==> config.mk <==
export PLATFORM = asap7
export DESIGN_NAME = if_id_queue
export DESIGN_NICKNAME = d
export VERILOG_FILES = /design/src/rtl/ifq_pkg.sv /design/src/rtl/ifq_store.sv /design/src/rtl/if_id_queue.sv
export SDC_FILE = /design/constraint.sdc
export NUM_CORES = 1
export LEC_CHECK = 0
export BUFFER_PORTS_ARGS = -buffer_cell BUFx4_ASAP7_75t_R
export CAP_MARGIN = 20
export CORE_ASPECT_RATIO = 1.75
export CORE_MARGIN = 1.2
export CORE_UTILIZATION = 35
export CORNER = BC
export CTS_BUF_LIST = BUFx8_ASAP7_75t_R BUFx16f_ASAP7_75t_R
export DETAILED_ROUTE_END_ITERATION = 8
export MAX_ROUTING_LAYER = M5
export PLACE_DENSITY_LB_ADDON = 0.05
export SYNTH_ARGS = -nofsm -noshare
export SYNTH_HDL_FRONTEND = slang
export SYNTH_SLANG_ARGS = --single-unit
==> constraint.sdc <==
# times in ps, capacitances in fF
create_clock -name clk -period 220 [get_ports clk]
set_input_delay 22 -clock clk [delete_from_list [all_inputs] [get_ports clk]]
set_output_delay 22 -clock clk [all_outputs]
set_load 1 [all_outputs]
==> src/rtl/ifq_pkg.sv <==
// Shared types and constants for the IF->ID decoupling queue.
package ifq_pkg;

    localparam int IFQ_AW   = 32;
    localparam int IFQ_DW   = 32;
    localparam int IFQ_EXCW = 5;

    // ExcCode value meaning "no exception on this fetch".
    localparam logic [IFQ_EXCW-1:0] EXC_NONE = 5'd0;

    // Instruction word presented to Decode for bubbles and faulting fetches.
    localparam logic [IFQ_DW-1:0] NOP_INSTR = 32'h0;

    // One fetched entry as it travels from IF to ID.
    typedef struct packed {
        logic [IFQ_AW-1:0]   pc;
        logic [IFQ_DW-1:0]   instr;
        logic                bd;
        logic [IFQ_EXCW-1:0] exc;
    } ifq_entry_t;

endpackage

==> src/rtl/ifq_store.sv <==
// Entry storage for the IF->ID queue: DEPTH x W register array with one
// synchronous write port and one asynchronous read port. No reset: the
// pointers and count in the parent decide what is valid.
module ifq_store #(
    parameter int DEPTH = 4,
    parameter int W     = 70
) (
    input  logic                     clk,
    input  logic                     we,
    input  logic [$clog2(DEPTH)-1:0] waddr,
    input  logic [W-1:0]             wdata,
    input  logic [$clog2(DEPTH)-1:0] raddr,
    output logic [W-1:0]             rdata
);

    logic [W-1:0] mem_q [DEPTH];

    // Write the addressed entry when enabled.
    always_ff @(posedge clk) begin
        if (we) begin
            mem_q[waddr] <= wdata;
        end
    end

    // Asynchronous read of the addressed entry.
    always_comb begin
        rdata = mem_q[raddr];
    end

endmodule

==> src/rtl/if_id_queue.sv <==
// IF->ID decoupling queue. Holds up to DEPTH fetched entries in order and
// presents the head to Decode; an empty queue presents a nop bubble.
//
// Handshake: an entry moves on a side only in a cycle where both valid and
// ready are high at the rising edge (push = in_valid & in_ready,
// pop = out_valid & out_ready). valid never depends on ready of the same side.
//
// Optional feature: define IFQ_BYPASS_EN to let an empty queue forward the
// incoming entry combinationally to Decode in the same cycle.
module if_id_queue #(
    parameter int DEPTH = 4,
    parameter int DW    = 32,
    parameter int AW    = 32,
    parameter int EXCW  = 5
) (
    input  logic                     clk,
    input  logic                     reset,
    input  logic                     flush,
    input  logic                     in_valid,
    output logic                     in_ready,
    input  logic [AW-1:0]            pc_in,
    input  logic [DW-1:0]            instr_in,
    input  logic                     bd_in,
    input  logic [EXCW-1:0]          exc_in,
    output logic                     out_valid,
    input  logic                     out_ready,
    output logic [AW-1:0]            pc_out,
    output logic [DW-1:0]            instr_out,
    output logic                     bd_out,
    output logic [EXCW-1:0]          exc_out,
    output logic [$clog2(DEPTH):0]   count
);

    import ifq_pkg::*;

    localparam int PW = $clog2(DEPTH);
    localparam int CW = PW + 1;
    localparam int EW = AW + DW + 1 + EXCW;

    logic [PW-1:0] wr_ptr_q, wr_ptr_d;
    logic [PW-1:0] rd_ptr_q, rd_ptr_d;
    logic [CW-1:0] count_q, count_d;

    logic          full;
    logic          empty;
    logic          bypass;
    logic          push;
    logic          pop;
    logic          push_store;
    logic          pop_store;
    logic          store_we;
    logic [DW-1:0] instr_in_eff;
    logic [EW-1:0] wdata;
    logic [EW-1:0] rdata;

    // Faulting fetches carry a nop so Decode can never act on their word.
    always_comb begin
        instr_in_eff = (exc_in != EXCW'(EXC_NONE)) ? DW'(NOP_INSTR) : instr_in;
        wdata        = {pc_in, instr_in_eff, bd_in, exc_in};
    end

    // Handshake decode: full/empty, bypass eligibility, and what reaches storage.
    always_comb begin
        full      = (count_q == CW'(DEPTH));
        empty     = (count_q == '0);
        in_ready  = !full;
`ifdef IFQ_BYPASS_EN
        bypass    = empty && in_valid && !flush;
`else
        bypass    = 1'b0;
`endif
        out_valid = !empty || bypass;
        push      = in_valid && in_ready;
        pop       = out_valid && out_ready;
        // A bypassed entry that Decode takes right away is never stored.
        push_store = push && !(bypass && out_ready);
        pop_store  = pop && !empty;
        store_we   = push_store && !flush && !reset;
    end

    // Next-state for pointers and occupancy; flush discards everything.
    always_comb begin
        wr_ptr_d = wr_ptr_q;
        rd_ptr_d = rd_ptr_q;
        count_d  = count_q;
        if (flush) begin
            wr_ptr_d = '0;
            rd_ptr_d = '0;
            count_d  = '0;
        end else begin
            if (push_store) begin
                wr_ptr_d = wr_ptr_q + PW'(1);
            end
            if (pop_store) begin
                rd_ptr_d = rd_ptr_q + PW'(1);
            end
            count_d = count_q + CW'(push_store) - CW'(pop_store);
        end
    end

    // Pointer and occupancy registers with synchronous reset.
    always_ff @(posedge clk) begin
        if (reset) begin
            wr_ptr_q <= '0;
            rd_ptr_q <= '0;
            count_q  <= '0;
        end else begin
            wr_ptr_q <= wr_ptr_d;
            rd_ptr_q <= rd_ptr_d;
            count_q  <= count_d;
        end
    end

    ifq_store #(
        .DEPTH (DEPTH),
        .W     (EW)
    ) u_store (
        .clk   (clk),
        .we    (store_we),
        .waddr (wr_ptr_q),
        .wdata (wdata),
        .raddr (rd_ptr_q),
        .rdata (rdata)
    );

    // Head mux: stored head, bypassed input, or an all-zero bubble.
    always_comb begin
        pc_out    = '0;
        instr_out = DW'(NOP_INSTR);
        bd_out    = 1'b0;
        exc_out   = EXCW'(EXC_NONE);
        if (!empty) begin
            pc_out    = rdata[EW-1 -: AW];
            instr_out = rdata[EXCW+1 +: DW];
            bd_out    = rdata[EXCW];
            exc_out   = rdata[EXCW-1:0];
        end else if (bypass) begin
            pc_out    = pc_in;
            instr_out = instr_in_eff;
            bd_out    = bd_in;
            exc_out   = exc_in;
        end
    end

    assign count = count_q;

endmodule

==> results of run 1 <==
timing repair:
item | CTS | global route
pin swaps | 11 | 8
hold buffers | 151 | 0
setup endpoints to repair | 71 | 102
setup buffers | 11 | 11
resized for setup | 53 | 24
gates cloned | 6 | 3
hold endpoints to repair | 288 | 0
kinds of logic (layout without fill, tap and decap cells):
kind of cell    count (synthesis)  after routing  synth area share
flops                         289            289             0.418
fa+ha+maj                       1              1           0.00101
xor+xnor                        5              5           0.00397
compound gates                499            499             0.249
simple gates                  447            447             0.204
buf+inv                       440            722             0.125
worst min-delay path: cells and delay by family:
kind	cells	cell delay, ps
simple gates	1	11
buf+inv	3	42
compound gates	1	12
per-stage QoR:
| step | setup WS (ps) | setup TNS (ps) | power [W] |
|---|---|---|---|
| finish | -48.2 | -3018 | 0.00462 |
| global route | -54.5 | -3466 | 0.00473 |
| CTS | -47.0 | -3067 | 0.00464 |
| detailed placement | 17.9 | 0 | 0.00310 |
| global placement | 17.8 | 0 | 0.00310 |
| floorplan | 0.877 | 0 | 0.00291 |
per-layer routing:
layer	vias up	track usage	part of all wire
M6	0	-	0
M4	76	0.0146	0.058
M5	0	0.0126	0.015
M1	6140	-	-
M7	-	-	0
M2	8560	0.207	0.41
M3	653	0.207	0.52
layout make-up:
class	count	area, um^2	share of cell area
clock buffer	22	6.04	0.0247
clock inverter	5	0.262	0.00107
inverter	289	12.7	0.0520
multi-input combinational	952	92.7	0.379
sequential	289	84.3	0.345
tap	234	6.82	0.0279
timing repair buffer	406	41.5	0.170
registers in the layout (all words and copies together) (netlist names), named ones only:
name           cells
u_store.mem_q    280
count              3
rd_ptr_q           2
wr_ptr_q           2
final timing paths:
path | start | to | slack (ps) | cells after the start
max | flop | pc_out[12] | -48 | 6
min | instr_in[15] | u_store.mem_q[2][21] | 6 | 5
max reg2reg | count[0] | u_store.mem_q[3][27] | 2 | 8
min reg2reg | u_store.mem_q[2][53] | u_store.mem_q[2][53] | 45 | 2
layout by cell type, fill, tap and decap left out, types with 2 or more instances in the layout:
cell type,n
INVx1,291
DFFHQNx1,287
AO21x1,191
BUFx2,151
AND3x1,147
BUFx4,147
OA211x2,143
NAND2x1,142
AND4x1,96
AO21x2,89
OA21x2,74
BUFx3,48
AND2x2,44
BUFx6f,38
BUFx16f,16
BUFx12f,15
BUFx8,7
NAND2x2,5
XNOR2x2,4
OR3x1,3
OR2x2,2
NOR2x2,2
NOR2x1,2
BUFx4f,2
BUFx10,2
BUFx24,2
power groups by stage:
| stage | logic [W] | clock network [W] | registers [W] |
|---|---|---|---|
| floorplan | 0.000519 | 0 | 0.00240 |
| global placement | 0.000698 | 0 | 0.00240 |
| detailed placement | 0.000698 | 0 | 0.00240 |
| CTS | 0.000790 | 0.00151 | 0.00234 |
| global route | 0.000832 | 0.00156 | 0.00234 |
| finish | 0.000793 | 0.00149 | 0.00233 |
==> flow_metrics.py, run 1 <==
metrics = {
    "run_status": {
        "outcome": "finished, violations left",
        "violations": "negative setup slack",
    },
    "clock_tree": {
        "path_clk_slew_ps": 21,
        "cts_tree": "done",
        "cts_buffers": 16,
        "cts.sinks": 289,
        "clockBufferDepth": 3,
        "htreeDepth": 1,
        "cts_root_buf": "BUFx8",
        "clk_latency_ps": 66,
    },
    "synth": {
        "ys_ff_latch": 289,
        "syn_inst": 1681,
        "netlist_top_cells_count": "DFFHQNx1, INVx1, AO21x1",
        "synth_top_area_share": 0.418,
        "synthArstFlopShare": 0,
        "ys_types": 28,
        "yosysWarnings": 1,
        "syn_nets": 1757,
        "synth_area_leaders": "DFFHQNx1, AO21x1, OA211x2",
        "yosys.area.top_type": "DFFHQNx1",
        "syn-cell-area_um2": 202,
        "synth_flop_cell": "DFFHQNx1",
        "syn_avg_cell_area_um2": 0.120,
        "yosysSeqAreaShare": 0.418,
    },
    "drt": {
        "dr.pass1.iters": 5,
        "wl_m3_um": 2900,
        "vias": 15429,
        "wire_per_inst_um": 2.55,
        "first_iter_violations": 315,
        "m4WireLength_um": 323,
        "routed_wl_um": 5600,
        "ant_nets": 0,
        "drcViolationCount": 0,
        "routed_via_density": 7.02,
        "wl_m2_um": 2280,
    },
    "place": {
        "gp_congestion": 0.570,
        "dpl_cell_area_um2": 221,
        "dp_cells": 1989,
        "portBuffers": 149,
        "hpwl_um": 3370,
    },
    "worst_setup_path": {
        "crit_family": "buffers and inverters",
        "crit_fanout": 13,
        "critPathRequiredTime_ps": 198,
        "critPathKind": "flop to primary output",
        "arrival_ps": 246,
        "startpoint_type": "flop",
        "cp-end-kind": "primary output",
        "cp_slowest_cell": "DFFHQNx3",
        "path_buf_inv": 3,
        "cpPeakStageDelay_ps": 51,
        "crit_chain": "BUFx6f, BUFx3, NAND2x1, OA211x2, OA21x2, BUFx4",
    },
    "pwr": {
        "ir_drop_uv": 6920,
        "combPwrFrac": 0.172,
        "p_per_area_nw_per_um2": 18900,
        "power.leakage_nw": 180,
        "clkPwrFrac": 0.323,
        "internal-power_w": 0.00347,
        "seq_power_share": 0.505,
        "p_sw_frac": 0.249,
        "p_sw_w": 0.00115,
    },
    "die": {
        "ios": 150,
        "die_area_um2": 702,
        "die_w_um": 20.5,
        "fp.dieH_um": 34.2,
        "placementRows": 117,
        "start_util": 0.353,
        "core_um2": 571,
    },
    "sta": {
        "finClkSkew_ps": 6.34,
        "worst_pin_slew_ps": 75.4,
        "fin_crit_ps": 268,
        "timing.fmax_mhz": 3730,
        "slew_headroom": 0.764,
        "holdWs_ps": 6.03,
        "timing.final.ws_setup_ps": -48.2,
        "finalSetupViolations": 70,
        "hold_viol_final": 0,
        "rsz0062_at_grt": "true",
        "slew_viol_final": 0,
        "finalCritPeriodShare": 1.22,
    },
    "global_route": {
        "grt_max_degree": 54,
        "grt-ovfl-total": 0,
        "grt_pass1_wl_um": 8220,
        "grt_usage": 0.120,
        "grt_pass1_vias": 14377,
    },
    "cells_and_area": {
        "final_cells": 2197,
        "num-nets-final": 2030,
        "postLayoutCellArea_um2": 244,
        "n_fill_cell": 3014,
        "antenna_cells": 0,
        "drive_above_1_share": 0.408,
        "area.growth.synth_to_final_pct": 21.1,
        "postLayoutCoreUtil": 0.428,
    },
    "worst_hold_path": {
        "hp-class": "input pin to flop",
    },
    "flow_run": {
        "drv_cap": 0,
    },
}
Note: power is estimated with default switching activity, not from simulation.
==> run 2: changes to the inputs <==
Settings changed: HOLD_SLACK_MARGIN set to 5.0.
Clock period 220 ps to 330 ps, I/O delays scaled along.
==> run 2 against run 1 <==
  * The run now ends clean
  * Wire length fell by 3.9%
  * Sequential share of layout area rose by 1.6 points
  * Critical path depth fell by 2
  * Critical path type unchanged
==> flow_metrics.py, run 2 (synthesized netlist as in run 1, its figures left out) <==
metrics = {
    "run_status": {
        "outcome": "completed",
    },
    "worst_setup_path": {
        "critPathKind": "flop to primary output",
        "arrival_ps": 280,
        "crit-reg2reg-launch": "wr_ptr_q[1]",
        "r2r_cells": 5,
        "critPathRequiredTime_ps": 297,
        "reg2reg_slack_ps": 76,
        "startpoint_type": "flop",
        "crit_fanout": 40,
        "timing.rr.end": "u_store.mem_q[2][26]",
        "cp-end-kind": "primary output",
    },
    "worst_hold_path": {
        "min_from": "instr_in[22]",
        "hold-path-cell-count": 4,
        "hp-class": "input pin to flop",
        "hold_end": "u_store.mem_q[0][28]",
    },
    "global_route": {
        "grt-ovfl-total": 0,
        "use_m4": 0.0167,
        "grtUsagem3": 0.195,
        "grt_usage": 0.117,
        "busiest_layer": "M2",
        "grt_max_degree": 89,
        "grt_pass1_vias": 13969,
        "grt_pass1_wl_um": 7990,
        "m2_usage": 0.206,
    },
    "drt": {
        "drcViolationCount": 0,
        "routed_wl_um": 5380,
        "wl_m2_um": 2240,
        "wl_m3_um": 2720,
        "dr.pass1.iters": 4,
        "routed_via_density": 7.03,
        "wire_per_inst_um": 2.52,
        "ant_nets": 0,
        "vias": 15027,
        "first_iter_violations": 277,
        "m4WireLength_um": 326,
    },
    "sta": {
        "worst_pin_slew_ps": 144,
        "fin_tns_setup_ps": 0,
        "holdWs_ps": 8.04,
        "slew_headroom": 0.551,
        "timing.fmax_mhz": 3200,
        "rsz0062_at_grt": "false",
        "finClkSkew_ps": 7.66,
        "finalCritPeriodShare": 0.948,
        "fin_crit_ps": 313,
        "slew_viol_final": 0,
        "finalSetupViolations": 0,
        "hold_viol_final": 0,
    },
    "clock_tree": {
        "clk_latency_ps": 67,
        "cts_setup_buffers": 0,
        "cts.sinks": 289,
        "cts_root_buf": "BUFx8",
        "cts_tree": "done",
        "clockBufferDepth": 3,
        "cts_buffers": 16,
        "htreeDepth": 1,
        "path_clk_slew_ps": 17,
    },
    "die": {
        "die_area_um2": 702,
        "core_um2": 571,
        "placementRows": 117,
        "die_w_um": 20.5,
        "ios": 150,
        "fp.dieH_um": 34.2,
        "start_util": 0.353,
    },
    "pwr": {
        "p_sw_frac": 0.251,
        "p_sw_w": 0.000752,
        "ir_drop_uv": 6300,
        "clkPwrFrac": 0.317,
        "p_per_area_nw_per_um2": 12800,
        "seq_power_share": 0.519,
        "combPwrFrac": 0.164,
        "internal-power_w": 0.00225,
        "power.leakage_nw": 162,
    },
    "cells_and_area": {
        "num-nets-final": 1970,
        "n_fill_cell": 2898,
        "final_cell_mix": "INVx1, DFFHQNx1, AO21x1, BUFx2, BUFx4",
        "regMostFlops": "u_store.mem_q",
        "antenna_cells": 0,
        "final_cells": 2137,
        "drive_above_1_share": 0.387,
        "postLayoutCellArea_um2": 233,
        "seq_area_um2": 84.3,
        "multiInputGateArea_um2": 92.7,
        "area.growth.synth_to_final_pct": 15.7,
        "largest_reg_flops": 280,
        "final_common_cell": "INVx1",
    },
    "place": {
        "gp_congestion": 0.558,
        "portBuffers": 149,
        "dp_cells": 1956,
        "hpwl_um": 3070,
        "dpl_cell_area_um2": 216,
    },
    "flow_run": {
        "drv_cap": 0,
    },
}
[run 2: changes by cell type in the layout (fill, tap and decap cells not counted), moves of 3 or more]
cell / before / now
BUFx6f: 38 / 16
BUFx3: 48 / 27
BUFx12f: 15 / 0
BUFx2: 151 / 154
[run 2: routing by layer]
metal / vias to the layer above / share of wire
M1: 6021 / -
M2: 8288 / 0.42
M3: 644 / 0.50
M4: 74 / 0.061
M5: 0 / 0.018
M6: 0 / 0
M7: - / 0
[run 2: worst max-delay path, cell delays in order, from the launching register on]
cell	delay, ps
DFFHQNx3	86
BUFx6f	35
OA211x2	36
OA21x2	19
BUFx4	18
[run 2: how the worst max path moves through the flow]
stage | from | to | cells after the start
2_1_floorplan | count[1] | count[2] | 7
3_3_place_gp | reset | u_store.mem_q[2][31] | 6
3_5_place_dp | reset | u_store.mem_q[2][29] | 6
4_1_cts | flop | instr_out[7] | 5
5_1_grt | count[1] | pc_out[6] | 4
6_report | flop | pc_out[27] | 4
[run 2: final cells by class]
class,count,area share
inverters,289,0.0542
well taps,234,0.0292
repair buffers,346,0.133
clock inverters,7,0.00144
multi-input cells,952,0.397
flip-flops and latches,289,0.361
clock buffers,20,0.0237
[run 2: what timing repair did]
item | in CTS | in global routing
gates resized for setup | 0 | 1
hold buffers | 142 | 12
endpoints found under the setup margin | 0 | 9
hold endpoints to repair | 288 | 17
[run 2: per-stage QoR]
| step | power [W] | utilization | setup WS, ps |
|---|---|---|---|
| floorplan | 0.00194 | - | 111 |
| global placement | 0.00205 | 0.379 | 81.2 |
| detailed placement | 0.00205 | 0.379 | 75.3 |
| CTS | 0.00302 | 0.407 | 9.65 |
| global route | 0.00308 | 0.408 | 7.54 |
| finish | 0.00300 | 0.408 | 17.1 |
[run 2: power by group through the flow]
stage	sequential (W)	clock, W	combinational (W)
final	0.00156	0.000949	0.000492
after global routing	0.00156	0.00100	0.000518
after CTS	0.00156	0.000969	0.000492
after detailed placement	0.00160	0	0.000451
after global placement	0.00160	0	0.000451
after floorplan	0.00160	0	0.000346
